--- src/rtl/pe_scatter_if.sv ---
// Upstream word stream and PE lane-vector bus for pe_scatter_unit.
// The flush input exists only when SCATTER_FLUSH_EN is defined.
interface pe_scatter_if #(
  parameter int unsigned PE_ELEMENTS = 4,
  parameter int unsigned DATA_LEN    = 32
);
  localparam int unsigned CW = $clog2(PE_ELEMENTS) + 1;

  logic [DATA_LEN-1:0] in_data;
  logic                in_valid;
  logic                in_ready;
  logic                in_bcast;
  logic [DATA_LEN-1:0] pe_in [PE_ELEMENTS];
  logic                pe_valid;
  logic                pe_ready;
  logic [CW-1:0]       fill_cnt;
`ifdef SCATTER_FLUSH_EN
  logic                flush;
`endif

  // Source/sink side driving the stream and consuming vectors
  modport master (
    output in_data, in_valid, in_bcast, pe_ready,
`ifdef SCATTER_FLUSH_EN
    output flush,
`endif
    input  in_ready, pe_in, pe_valid, fill_cnt
  );

  // Scatter unit side
  modport slave (
    input  in_data, in_valid, in_bcast, pe_ready,
`ifdef SCATTER_FLUSH_EN
    input  flush,
`endif
    output in_ready, pe_in, pe_valid, fill_cnt
  );
endinterface

--- src/rtl/pe_scatter_unit.sv ---
// Scatters a scalar word stream into a PE_ELEMENTS-wide lane vector, with broadcast.
// Optional SCATTER_FLUSH_EN adds a flush input that zero-pads a partial vector.
module pe_scatter_unit #(
  parameter int unsigned PE_ELEMENTS = 4,
  parameter int unsigned DATA_LEN    = 32
) (
  input  logic          clk,
  input  logic          rstn,
  pe_scatter_if.slave   bus
);
  localparam int unsigned LW = $clog2(PE_ELEMENTS);
  localparam int unsigned CW = LW + 1;

  typedef enum logic [1:0] {IDLE, FILL, FULL} state_t;

  state_t              state_q, state_d;
  logic [CW-1:0]       fill_q, fill_d;
  logic [DATA_LEN-1:0] lanes_q [PE_ELEMENTS];
  logic [DATA_LEN-1:0] lanes_d [PE_ELEMENTS];
  logic                valid_q, valid_d;
  logic                in_xfer, out_xfer, last_lane;
`ifdef SCATTER_FLUSH_EN
  logic [CW-1:0]       pad_start;
`endif

  // Ready depends combinationally only on pe_ready; the rest is registered state
  assign bus.in_ready = (state_q != FULL) || bus.pe_ready;
  assign in_xfer      = bus.in_valid && bus.in_ready;
  assign out_xfer     = valid_q && bus.pe_ready;
  assign last_lane    = (fill_q == CW'(PE_ELEMENTS - 1));

  assign bus.pe_valid = valid_q;
  assign bus.fill_cnt = fill_q;
  assign bus.pe_in    = lanes_q;

  always_comb begin
    state_d = state_q;
    fill_d  = fill_q;
    lanes_d = lanes_q;
    valid_d = valid_q;
`ifdef SCATTER_FLUSH_EN
    pad_start = fill_q + CW'(in_xfer);
`endif
    case (state_q)
      IDLE: begin
        if (in_xfer) begin
          if (bus.in_bcast) begin
            for (int i = 0; i < PE_ELEMENTS; i++) lanes_d[i] = bus.in_data;
            fill_d  = CW'(PE_ELEMENTS);
            valid_d = 1'b1;
            state_d = FULL;
          end else begin
            lanes_d[0] = bus.in_data;
            fill_d     = CW'(1);
            state_d    = FILL;
          end
        end
      end
      FILL: begin
        // Broadcast is ignored mid-vector; the word lands in the next lane
        if (in_xfer) begin
          lanes_d[fill_q[LW-1:0]] = bus.in_data;
          fill_d = fill_q + CW'(1);
          if (last_lane) begin
            valid_d = 1'b1;
            state_d = FULL;
          end
        end
`ifdef SCATTER_FLUSH_EN
        if (bus.flush) begin
          for (int i = 0; i < PE_ELEMENTS; i++)
            if (CW'(i) >= pad_start) lanes_d[i] = '0;
          fill_d  = CW'(PE_ELEMENTS);
          valid_d = 1'b1;
          state_d = FULL;
        end
`endif
      end
      FULL: begin
        if (out_xfer) begin
          if (in_xfer && bus.in_bcast) begin
            for (int i = 0; i < PE_ELEMENTS; i++) lanes_d[i] = bus.in_data;
            fill_d = CW'(PE_ELEMENTS);
          end else if (in_xfer) begin
            lanes_d[0] = bus.in_data;
            fill_d     = CW'(1);
            valid_d    = 1'b0;
            state_d    = FILL;
          end else begin
            fill_d  = '0;
            valid_d = 1'b0;
            state_d = IDLE;
          end
        end
      end
      default: begin
        fill_d  = '0;
        valid_d = 1'b0;
        state_d = IDLE;
      end
    endcase
  end

  always_ff @(posedge clk or negedge rstn) begin
    if (!rstn) begin
      state_q <= IDLE;
      fill_q  <= '0;
      valid_q <= 1'b0;
      for (int i = 0; i < PE_ELEMENTS; i++) lanes_q[i] <= '0;
    end else begin
      state_q <= state_d;
      fill_q  <= fill_d;
      valid_q <= valid_d;
      lanes_q <= lanes_d;
    end
  end
endmodule

--- src/flat_wrapper.sv ---
// flat-port wrapper written by rule: the top's interface ports become plain ports
module pe_scatter_unit_flat 
#(
  parameter int unsigned PE_ELEMENTS = 4,
  parameter int unsigned DATA_LEN    = 32
)
  (clk, rstn, bus_in_data, bus_in_valid, bus_in_bcast, bus_pe_ready, bus_in_ready, bus_pe_in, bus_pe_valid, bus_fill_cnt);
  pe_scatter_if #(.PE_ELEMENTS(PE_ELEMENTS), .DATA_LEN(DATA_LEN)) bus_i ();
  input  logic clk;
  input  logic rstn;
  input wire logic [$bits(bus_i.in_data)-1:0] bus_in_data;
  input wire logic [$bits(bus_i.in_valid)-1:0] bus_in_valid;
  input wire logic [$bits(bus_i.in_bcast)-1:0] bus_in_bcast;
  input wire logic [$bits(bus_i.pe_ready)-1:0] bus_pe_ready;
  output wire logic [$bits(bus_i.in_ready)-1:0] bus_in_ready;
  output wire logic [$bits(bus_i.pe_in)-1:0] bus_pe_in;
  output wire logic [$bits(bus_i.pe_valid)-1:0] bus_pe_valid;
  output wire logic [$bits(bus_i.fill_cnt)-1:0] bus_fill_cnt;
  assign bus_i.in_data = bus_in_data;
  assign bus_i.in_valid = bus_in_valid;
  assign bus_i.in_bcast = bus_in_bcast;
  assign bus_i.pe_ready = bus_pe_ready;
  assign bus_in_ready = bus_i.in_ready;
  assign bus_pe_in = {>>{bus_i.pe_in}};
  assign bus_pe_valid = bus_i.pe_valid;
  assign bus_fill_cnt = bus_i.fill_cnt;
  pe_scatter_unit #(.PE_ELEMENTS(PE_ELEMENTS), .DATA_LEN(DATA_LEN)) u_core (.clk(clk), .rstn(rstn), .bus(bus_i));
endmodule
--- config.mk ---
export PLATFORM = asap7
export DESIGN_NAME = pe_scatter_unit_flat
export DESIGN_NICKNAME = d
export VERILOG_FILES = /design/src/rtl/pe_scatter_if.sv /design/src/rtl/pe_scatter_unit.sv /design/src/flat_wrapper.sv
export SDC_FILE = /design/constraint.sdc
export NUM_CORES = 1
export LEC_CHECK = 0
export BUFFER_PORTS_ARGS = -buffer_cell BUFx2_ASAP7_75t_R
export CAP_MARGIN = 20
export CORE_MARGIN = 0.75
export CORE_UTILIZATION = 50
export CORNER = TC
export DETAILED_ROUTE_END_ITERATION = 8
export HOLD_SLACK_MARGIN = 12.0
export PLACE_DENSITY_LB_ADDON = 0.1
export SYNTH_ARGS = -nofsm -noshare
export SYNTH_HDL_FRONTEND = slang
export SYNTH_SLANG_ARGS = --single-unit
export TNS_END_PERCENT = 5
--- constraint.sdc ---
# times in ps, capacitances in fF
create_clock -name clk -period 270 [get_ports clk]
set_clock_uncertainty 15 [all_clocks]
set_input_delay 54 -clock clk [delete_from_list [all_inputs] [get_ports clk]]
set_output_delay 54 -clock clk [all_outputs]
set_load 1 [all_outputs]
# Word level (Yosys, flattened, before mapping)
# Cells that the tools add are included.
[word_totals]
wordCells = 68
output_inout_bits = 133
register_bits = 134
[op_classes]
mux = 33
reduce_logical = 12
n_lt_le_gt_ge = 2
n_addsub = 1
n_eq_ne = 12
n_bitwise = 1
[ops]
columns = ["operator", "count"]
rows = [
  ["two-way mux 128 bit", 3],
  ["one-hot mux 128 bit (3 select lines)", 1],
  ["two-way mux 96 bit", 2],
  ["bitwise mux 128 bit", 1],
  ["two-way mux 32 bit", 3],
  ["demux 32 bit (select 2 bit)", 1],
  ["two-way mux 3 bit", 5],
  ["two-way mux 2 bit", 6],
  ["AND reduction 6 bit", 2],
  ["!= test 2 x 1 -> 1 bit (second input constant)", 5],
  ["AND reduction 5 bit", 2],
  ["one-hot mux 3 bit (3 select lines)", 1],
  ["two-way mux 1 bit", 8],
  ["!= test 2 bit (second input constant)", 3],
  ["one-hot mux 2 bit (3 select lines)", 1],
  ["logical AND 1 bit", 4],
  ["adder 3 x 1 -> 3 bit (second input constant)", 1],
  ["equality test 3 x 2 -> 1 bit (second input constant)", 1],
  [">= comparator 3 bit (second input constant)", 1],
  ["< comparator 3 x 1 -> 1 bit (second input constant)", 1],
  ["!= test 3 x 1 -> 1 bit (second input constant)", 1],
  ["inverter 2 -> 3 bit", 1],
  ["one-hot mux 1 bit (3 select lines)", 1],
  ["AND reduction 3 bit", 1],
  ["5 further kinds", 5],
]

# Logic depth before layout (Yosys ltp)
# Gate-level depths: netlist (run 1).
[depth]
depth_word = 8
depth_mapped = 8
mapped_depth_nobuf = 4

# Worst setup path after synthesis (run 1)
# OpenSTA, ideal clock, no wires.
[synth_timing]
kind = "register to register"
start = "register u_core.state_q[0]"
end = "register u_core.lanes_q, in the netlist u_core.bus.pe_in[34]"
setup_slack_ps = 1.4
stages_incl_launch_ff = 9
n_path_buf = 4
setup_time_ps = 18.8
synth_period_minus_slack_ps = 268.6
arrival_time_ps = 234.8
t_required_ps = 236.2
path_cell_list = "DFFASRHQNx1 BUFx12f INVx8 BUFx12f OA31x2 BUFx12f NOR3x2 BUFx6f OA21x2"
[synth_between]
elab_chain_cells = 6
[synth_rtl]
columns = ["item", "line_no", "rtl"]
rows = [
  ["start: declaration", "pe_scatter_unit.sv:16", "state_t state_q, state_d;"],
  ["start signal: assignment", "pe_scatter_unit.sv:111", "state_q <= state_d;"],
  ["!= test 2 bit", "pe_scatter_unit.sv:27", "assign bus.in_ready = (state_q != FULL) || bus.pe_ready;"],
  ["logical OR 1 bit", "pe_scatter_unit.sv:27", ""],
  ["logical AND 1 bit", "pe_scatter_unit.sv:28", "assign in_xfer = bus.in_valid && bus.in_ready;"],
  ["logical AND 1 bit", "pe_scatter_unit.sv:81", "if (in_xfer && bus.in_bcast) begin"],
  ["!= test 2 x 1 -> 1 bit (no source line)", "-", ""],
  ["AND reduction 6 bit (no source line)", "-", ""],
  ["end signal: assignment", "pe_scatter_unit.sv:114", "lanes_q <= lanes_d;"],
  ["end: declaration", "pe_scatter_unit.sv:18", "logic [DATA_LEN-1:0] lanes_q [PE_ELEMENTS];"],
]
# Parallel ways exist; a longest one is shown, timed or not.
# A chain may end at the register's enable or synchronous reset.

# Worst setup path in the final report (run 1)
[layout_timing]
start = "register u_core.state_q[0]"
end = "output bus_in_ready"
[layout_between]
elab_chain_cells = 2
[layout_rtl]
columns = ["item", "line_no", "rtl"]
rows = [
  ["!= test 2 bit", "pe_scatter_unit.sv:27", ""],
  ["logical OR 1 bit", "pe_scatter_unit.sv:27", ""],
  ["end: declaration", "flat_wrapper.sv:15", "output wire logic [$bits(bus_i.in_ready)-1:0] bus_in_ready;"],
]
# No other way between the ends.

==> results.md, run 1 <==
- Cell mode on critical path: BUFx6f
- Die Y: around 15 um
- CTS clk-pin slew, worst paths: 15 ps
- Hold Crit Class: in -> reg
- Max clock buf depth: 2
- Critical path's slowest cell: DFFASRHQNx1
- Worst Max-Slew Pin Slew: 112 ps
- Layout cell share with drive strength beyond 1: 44.0%
- Mean area per synthesized cell: 0.150 um2
- Sw frac: 34.1%
- CP arrival: between 200 and 250 ps
- Drt total wl: 2440 um
- Sequential share of power: 33.1%
- Layout filler cell count: 969
- Die width: 15.3 um
- Fmax: 3280 MHz
- Site Rows: 50
- Fin crit share: 113%
- Yosys reg bits: 134
- Detail Placement HPWL: 1620 um
- Synth Instances: about 630
- CP endpoint kind: primary output
- Diode count: 0
- Run status: finished with violations
- Fin nets: 1063
- CTS tree: done
- Worst Slack Setup Final: -34.7 ps
- Final hold viol count: 0
- Setup TNS: -1580 ps
- Cell internal pwr: 0.00219 W
- Vias in the first global route: 7167
- Req. time, crit path: 201 ps
- Synth warn: 1
- Crit-path max cell delay: 59 ps
- M4 Wirelength: 350 um
- Worst-Skew Late Latency: 83 ps
- Die area: around 230 um2
- Non-filler cells, final: around 1100
- Syn-to-layout area delta: 35.0%
- PortBufs: 169
- Post-synth ARST share: 100%
- First-pass DRT Iterations: 4
- CTS Root Cell: BUFx4
- Pwr dens: 26000 nW/um2
- First-pass GRT wire length: 3740 um
- Startpoint types: flop
- Vias per cell: 6.91
- Synth Flop Type: DFFASRHQNx1
- Seq/Total Area, Yosys: 53.6%
- Distinct cells, synth: 32
- Sw Pwr: 0.00113 W
- ANT nets after route: 0
- Clock share of power: between 10% and 20%
- Largest net degree at the start of global routing: 34
- CP bufs+invs: 4
- Final hold slack: ~16 ps
- Initial DRC count: 132
- Failing checks: negative setup slack
- WL M3: 1180 um
- Final Critical Period: 305 ps
- Max-cap violations: 0
- Placed insts: around 1000
- Final GP Congestion: 0.561
- Final setup violating endpoints: 129
- RSZ-0062 raised after global routing: yes
- Gr usage total: 12.9%
- Wirelength per Cell: 2.15 um
- M2 wire length: 826 um
- WS Path Type: reg -> out
- Slew margin rel.: between 60 and 70%
- Cell family with most CP delay: buffers and inverters
- Initial Util: 51.2%
- Gr ovfl total: 0
- Combinational Power Share: 49.2%
- Vias: 7871
- Core ar.: 185 um2
- VDD IR max: 7410 uV
- Worst Path Max Fanout: 4
- Power, Total: 0.00333 W
- Clock sink total: 134
- Mapped cell area: roughly 95 um2
- DRC: 0
- CTS H-tree lvls: 4
- Place WS: -7.05 ps
- CP cell instances: BUFx6f, INVx8, BUFx6f, OR3x1, BUFx3
- Total CTS buffers: 17
- # IOs: 170
- Leakage power: 92.7 nW
- Max-slew violations: 0
placed cells by master, fill, tap and decap left out, types with 2 or more instances in the layout:
cell and n:
INVx2 2, AND2x2 5, INVx1 133, BUFx6f 28
BUFx10 21, OA211x2 5, AND4x1 64, NAND2x1 4
BUFx3 29, AND3x1 3, BUFx4f 3, TIEHIx1 134
AO21x1 36, DFFASRHQNx1 134, INVx4 4, OR3x1 3
BUFx8 3, BUFx2 234, NOR3x2 2, BUFx4 2
OA21x2 70, INVx3 4, OAI21x1 3, AO21x2 31
OA31x2 3, OR4x1 64, BUFx12f 3, AO211x2 2
Yosys cell counts (2+ instances only):
library cell / instances / area share, %
AO21x1: 37 / 3.4
BUFx6f: 9 / 1.4
BUFx2: 33 / 2.5
INVx2: 2 / 0.12
OA21x2: 70 / 7.5
OR3x1: 3 / 0.28
AND3x1: 3 / 0.28
NOR3x2: 2 / 0.62
OA31x2: 3 / 0.69
OAI21x1: 3 / 0.37
OR4x1: 64 / 6.9
BUFx12f: 7 / 1.9
AND2x2: 5 / 0.46
OA211x2: 5 / 0.62
DFFASRHQNx1: 134 / 54
NAND2x1: 4 / 0.37
AND4x1: 64 / 6.9
AO211x2: 2 / 0.49
AO21x2: 30 / 3.2
BUFx3: 8 / 0.74
INVx1: 133 / 6.1
layer usage:
layer  share of wire, %  vias up  GRT usage [%]
M2                   34     4248           31.2
M4                   14      115           3.79
M3                   48      710           25.1
M5                  3.6        0           3.67
M7                    0        -              0
M1                    -     2798              -
M6                    0        0              0
worst paths after layout:
kind | from | end | slack [ps] | depth (start not counted)
max | u_core.state_q[0] | bus_in_ready | -35 | 5
min in group asynchronous | rstn | u_core.bus.pe_in[8] | 17 | 4
max in group asynchronous | rstn | u_core.bus.pe_in[61] | 167 | 4
max reg2reg | u_core.state_q[0] | u_core.bus.pe_in[8] | -29 | 8
min reg2reg | u_core.bus.pe_in[111] | u_core.bus.pe_in[111] | 53 | 2
min | bus_in_data[29] | u_core.bus.pe_in[29] | 16 | 4
cells by family after synthesis:
family	synth area share, %
buffers and inverters	13.2
AOI/OAI and AO/OA	17.0
and+or+nand+nor	16.1
DFF	53.6
other	0.0461
state kept, by name (all words and copies together) (netlist names):
signal	flops
u_core.bus.fill_cnt	3
u_core.bus.pe_in	128
u_core.bus.pe_valid	1
u_core.state_q	2
area by class of cell:
| cell class | instances | area [um2] | area share [%] |
|---|---|---|---|
| clock inverters | 9 | 0.977 | 0.763 |
| tie cells | 134 | 5.86 | 4.58 |
| flip-flops and latches | 134 | 50.8 | 39.7 |
| clock buffers | 23 | 4.37 | 3.42 |
| well taps | 100 | 2.92 | 2.28 |
| repair buffers | 300 | 25.5 | 19.9 |
| multi-input cells | 302 | 31.5 | 24.6 |
| inverters | 137 | 6.17 | 4.82 |
power by group through the flow:
stage	Clock [W]	Sequential (W)	Combinational (W)
after floorplan	0	0.00110	0.00110
after global routing	0.000611	0.00111	0.00171
after CTS	0.000592	0.00111	0.00160
final	0.000587	0.00110	0.00164
after global placement	0	0.00112	0.00148
after detailed placement	0	0.00112	0.00150
tightest hold or removal path: stages:
cell and delay [ps]:
BUFx2 15, BUFx2 22, AND4x1 17, AO21x2 19
what timing repair did:
| item | in CTS | in global routing |
|---|---|---|
| gates cloned | 3 | 2 |
| setup buffers | 11 | 4 |
| gates resized for setup | 22 | 11 |
| pin swaps | 45 | 13 |
| endpoints found under the hold margin | 151 | 8 |
| hold buffers | 63 | 7 |
| endpoints found under the setup margin | 135 | 133 |
stage by stage:
step           instance area, um2  util [%]
2_1_floorplan                 101         -
3_3_place_gp                  115      61.9
3_5_place_dp                  115      61.9
4_1_cts                       127      68.4
5_1_grt                       128      69.1
6_report                      128      69.1
Note: power is estimated with default switching activity, not from simulation.
==> run 2: changes to the inputs <==
--- a/config.mk
+++ b/config.mk
@@ -7,8 +7,9 @@
 export LEC_CHECK = 0
 export BUFFER_PORTS_ARGS = -buffer_cell BUFx2_ASAP7_75t_R
 export CAP_MARGIN = 20
+export CORE_ASPECT_RATIO = 0.9
 export CORE_MARGIN = 0.75
-export CORE_UTILIZATION = 50
+export CORE_UTILIZATION = 47
 export CORNER = TC
 export DETAILED_ROUTE_END_ITERATION = 8
 export HOLD_SLACK_MARGIN = 12.0
==> results.md, run 2 (synthesis gave the netlist of run 1 again) <==
- CP endpoint kind: primary output
- PortBufs: 169
- Vias per cell: 7.01
- Core ar.: about 200 um2
- Die width: around 16 um
- Sequential cell area: 50.8 um2
- Initial DRC count: 181
- Place WS: between 2 and 3 ps
- Stages on the worst setup path: 3
- Final GP Congestion: 0.573
- Syn-to-layout area delta: 34.4%
- Largest register FFs: 128
- CTS Root Cell: BUFx4
- Max-slew violations: 0
- Layout cell share with drive strength beyond 1: 44.0%
- Worst Max-Slew Pin Slew: between 150 and 200 ps
- Layout filler cell count: between 1000 and 1500
- CTS tree: done
- Gr ovfl total: 0
- Worst R2R End: u_core.bus.pe_in[40]
- Crit-path max cell delay: between 60 and 70 ps
- Die area: about 250 um2
- Fin nets: 1063
- Clock sink total: 134
- DRC: 0
- Fin crit share: 108%
- Req. time, crit path: ~200 ps
- CP arrival: 224 ps
- Worst Slack Setup Final: -22.7 ps
- Final hold viol count: 0
- Max clock buf depth: 2
- Initial Util: 47.9%
- Commonest non-fill, non-tap cells in the layout: BUFx2 (240), DFFASRHQNx1 (134), TIEHIx1 (134), INVx1 (133), OA21x2 (70)
- RSZ-0062 raised after global routing: yes
- Drt total wl: 2450 um
- Reg2Reg Depth: 6
- WS Path Type: reg -> out
- CTS clk-pin slew, worst paths: 15 ps
- Final Critical Period: 293 ps
- Failing checks: negative setup slack
- Final hold slack: 17.0 ps
- Final setup violating endpoints: approximately 130
- Detail Placement HPWL: 1680 um
- Diode count: 0
- Site Rows: 49
- Power, Total: approximately 0.0033 W
- Fmax: 3420 MHz
- Worst Path Max Fanout: 2
- Slew margin rel.: 53.0%
- First-pass GRT wire length: roughly 3800 um
- VDD IR max: about 8000 uV
- Largest net degree at the start of global routing: 44
- Startpoint types: flop
- # IOs: 170
- CP bufs+invs: 2
- Most common cell after layout, fill and taps aside: BUFx2
- Max-cap violations: 0
- Pwr dens: 25800 nW/um2
- Vias in the first global route: 7237
- Total CTS buffers: 17
- Worst-Skew Late Latency: 85 ps
- Vias: 7970
- Non-filler cells, final: 1137
- Cell family with most CP delay: flip-flops
- CTS H-tree lvls: 4
- Die Y: approximately 15 um
- Gr usage total: ~12%
- Multi-input logic area: 31.5 um2
- First-pass DRT Iterations: 4
- Critical path's slowest cell: DFFASRHQNx1
- Placed insts: 1017
- CP cell instances: BUFx6f, OR3x1, BUFx3
- Leakage power: 91.6 nW
- Worst r2r src: u_core.state_q[1]
- Hold Crit Class: in -> async
- ANT nets after route: 0
- Run status: finished with violations
- Wirelength per Cell: 2.16 um
- Reg-to-reg slack, setup: -21 ps
-- run 2: cell count changes in the layout (fill, tap and decap cells not counted), moves of 2 or more --
cell	previous run	this run
BUFx3	29	25
BUFx2	234	240
BUFx10	21	19
BUFx8	3	1
INVx6	0	3
INVx3	4	2
INVx5	1	3
-- run 2: worst max path at each step --
stage	from	to	slack, ps
6_report	u_core.state_q[1]	bus_in_ready	-23
5_1_grt	u_core.state_q[1]	bus_in_ready	-29
4_1_cts	u_core.state_q[0]	bus_in_ready	-24
3_5_place_dp	u_core.state_q[0]	u_core.bus.pe_in[50]	3
3_3_place_gp	u_core.bus.fill_cnt[1]	u_core.bus.pe_in[79]	6
2_1_floorplan	u_core.state_q[0]	u_core.bus.pe_in[34]	1
-- run 2: tightest hold or removal path: stages --
cell	delay, ps
BUFx2	13
BUFx2	15
BUFx4	28
BUFx6f	30
-- run 2: timing repair --
item | 4_1_cts | 5_1_grt
hold buffers | 70 | 6
gates resized for setup | 16 | 18
setup endpoints to repair | 58 | 134
gates cloned | 0 | 1
setup buffers | 5 | 6
pin swaps | 13 | 3
hold endpoints to repair | 160 | 6
-- run 2: area by class of cell --
cell class,count,area share [%]
flip-flops and latches,134,39.8
multi-input cells,302,24.7
repair buffers,300,19.6
inverters,137,4.84
tie cells,134,4.60
clock buffers,21,3.16
well taps,98,2.24
clock inverters,11,1.02
-- run 2: report_power, final --
group / total, W / internal, W / switching (W) / leakage, nW
clock network: 0.000591 / 0.000329 / 0.000262 / 7.30
registers: 0.00110 / 0.00101 / 0.0000945 / 23.9
logic: 0.00160 / 0.000811 / 0.000787 / 60.4
total: 0.00329 / 0.00215 / 0.00114 / 91.6
-- run 2: through the flow --
step / setup TNS, ps / utilization [%] / area [um2]
2_1_floorplan: 0 / - / 101
3_3_place_gp: 0 / 57.9 / 114
3_5_place_dp: 0 / 57.9 / 114
4_1_cts: -1690 / 63.6 / 126
5_1_grt: -2441 / 64.4 / 127
6_report: -1853 / 64.4 / 127
-- run 2: layer usage --
layer  global-route usage (%)  wire, um  up-vias
M4                       3.57       338      109
M2                       29.8       885     4379
M7                          0         0        -
M1                          -         -     2798
M6                          0         0        0
M3                       23.4      1150      684
M5                       3.28        79        0
==> run 3: changes to the inputs <==
--- a/config.mk
+++ b/config.mk
@@ -8,12 +8,12 @@
 export BUFFER_PORTS_ARGS = -buffer_cell BUFx2_ASAP7_75t_R
 export CAP_MARGIN = 20
 export CORE_ASPECT_RATIO = 0.9
-export CORE_MARGIN = 0.75
 export CORE_UTILIZATION = 47
 export CORNER = TC
 export DETAILED_ROUTE_END_ITERATION = 8
 export HOLD_SLACK_MARGIN = 12.0
 export PLACE_DENSITY_LB_ADDON = 0.1
+export SLEW_MARGIN = 30
 export SYNTH_ARGS = -nofsm -noshare
 export SYNTH_HDL_FRONTEND = slang
 export SYNTH_SLANG_ARGS = --single-unit
==> results.md, run 3 (synthesis gave the netlist of run 1 again) <==
- Run status: finished with violations
- Failing checks: negative setup slack
- Largest net degree at the start of global routing: 35
- CP cell instances: BUFx6f, INVx8, BUFx6f, OR3x1, BUFx3
- ANT nets after route: 0
- Initial Util: about half
- Critical path's slowest cell: DFFASRHQNx1
- CTS tree: done
- Final Critical Period: 301 ps
- Sw Pwr: 0.00115 W
- M4 Wirelength: around 350 um
- Max clock buf depth: 2
- Largest register FFs: between 100 and 150
- Gr ovfl total: 0
- Vias: 8081
- First-pass GRT wire length: 3810 um
- Worst-Skew Late Latency: between 80 and 90 ps
- Core ar.: approximately 200 um2
- Multi-input logic area: 31.5 um2
- Max-slew violations: 0
- Total CTS buffers: 17
- Fmax: 3320 MHz
- Sequential share of power: 33.6%
- Initial DRC count: around 150
- Design Area, Final: 128 um2
- Max-cap violations: 0
- Cell mode on critical path: BUFx6f
- Slew margin rel.: 59.9%
- Commonest non-fill, non-tap cells in the layout: BUFx2 (239), DFFASRHQNx1 (134), TIEHIx1 (134), INVx1 (133), OA21x2 (70)
- # IOs: 170
- Placement Cell Area: approximately 110 um2
- VDD IR max: 8810 uV
- Final GP Congestion: 0.584
- Vias per cell: just over 7
- Req. time, crit path: about 200 ps
- Pwr dens: 25700 nW/um2
- Layout cell share with drive strength beyond 1: 44.3%
- Crit-path max cell delay: 59 ps
- Clock share of power: 17.0%
- Clock sink total: 134
- PortBufs: 169
- WS Path Type: reg -> out
- Combinational Power Share: approximately 50%
- Die area: 263 um2
- Cell internal pwr: 0.00213 W
- Worst Max-Slew Pin Slew: 128 ps
- Layout filler cell count: 1088
- Setup TNS: -2537 ps
- Startpoint types: flop
- DRC: 0
- Syn-to-layout area delta: 34.7%
- Hold Crit Class: in -> reg
- Detail Placement HPWL: 1720 um
- Vias in the first global route: 7207
- M2 wire length: 861 um
- Sequential cell area: 50.8 um2
- CTS clk-pin slew, worst paths: approximately 17 ps
- Drt total wl: 2540 um
- CTS H-tree lvls: 4
- Worst Slack Setup Final: -31.2 ps
- Final hold viol count: 0
- WL M3: around 1200 um
- Die Y: 15.5 um
- Diode count: 0
- Die width: 17.0 um
- Gr usage total: between 10% and 20%
- Fin crit share: 112%
- CTS Root Cell: BUFx4
- Wirelength per Cell: 2.22 um
- Worst Path Max Fanout: 2
- Final setup violating endpoints: 129
- First-pass DRT Iterations: 4
- Leakage power: 92.6 nW
- Most common cell after layout, fill and taps aside: BUFx2
- Sw frac: 35.1%
- Fin nets: 1069
- Top sig layer: M5
- CP arrival: roughly 230 ps
- CP endpoint kind: primary output
- Site Rows: between 40 and 50
- RSZ-0062 raised after global routing: yes
==> run 3: changes by cell type in the layout (fill, tap and decap cells not counted), sizes merged <==
cell     delta
INV         +4
BUF         +3
CKINVDC     -1
==> run 3: area by class of cell <==
cell class              count  area share [%]
flip-flops and latches    134            39.8
multi-input cells         302            24.6
repair buffers            306            20.2
inverters                 137            4.83
tie cells                 134            4.59
clock buffers              18            2.77
well taps                  98            2.24
clock inverters            14           0.982
==> run 3: routing by layer <==
metal / GRT usage [%] / up-vias
M7: 0 / -
M1: - / 2811
M6: 0 / 0
M4: 4.26 / 104
M5: 3.25 / 0
M2: 26.4 / 4452
M3: 22.4 / 714
==> run 3: final timing paths <==
kind | slack [ps] | end | startpoint | depth (start not counted)
max | -31 | bus_in_ready | u_core.state_q[0] | 5
min | 14 | u_core.bus.pe_in[20] | bus_in_data[20] | 4
max reg2reg | -31 | u_core.bus.pe_in[89] | u_core.state_q[0] | 9
min reg2reg | 53 | u_core.bus.pe_in[126] | u_core.bus.pe_in[126] | 2
max in group asynchronous | 162 | u_core.bus.pe_in[111] | rstn | 4
min in group asynchronous | 16 | u_core.bus.pe_in[22] | rstn | 4
==> run 3: timing repair <==
item / CTS / global route
setup buffers: 3 / 8
gates cloned: 0 / 4
pin swaps: 5 / 61
setup endpoints to repair: 3 / 131
gates resized for setup: 12 / 24
hold endpoints to repair: 156 / 13
hold buffers: 64 / 11
==> run 3: per-stage QoR <==
step	worst slack (ps)	cells	hold WS, ps	total power (W)	util (%)
floorplan	1.43	765	17.8	0.00220	-
CTS	-33.5	1120	12.1	0.00323	63.4
global route	-40.5	1143	12.8	0.00339	64.8
detailed placement	2.48	1021	54.7	0.00264	58.3
finish	-31.2	1143	14.2	0.00328	64.8
global placement	5.89	1021	54.8	0.00262	58.3
==> run 3: power groups by stage <==
stage / Combinational [W] / Sequential (W) / Clock (W)
2_1_floorplan: 0.00110 / 0.00110 / 0
3_3_place_gp: 0.00151 / 0.00111 / 0
3_5_place_dp: 0.00152 / 0.00112 / 0
4_1_cts: 0.00157 / 0.00110 / 0.000559
5_1_grt: 0.00169 / 0.00111 / 0.000579
6_report: 0.00162 / 0.00110 / 0.000559
==> run 3: worst max-delay path, delay by kind of cell (launching register included) <==
family	cells	cell delay (ps)
simple gates	1	26
buf+inv	4	63
flops	1	59
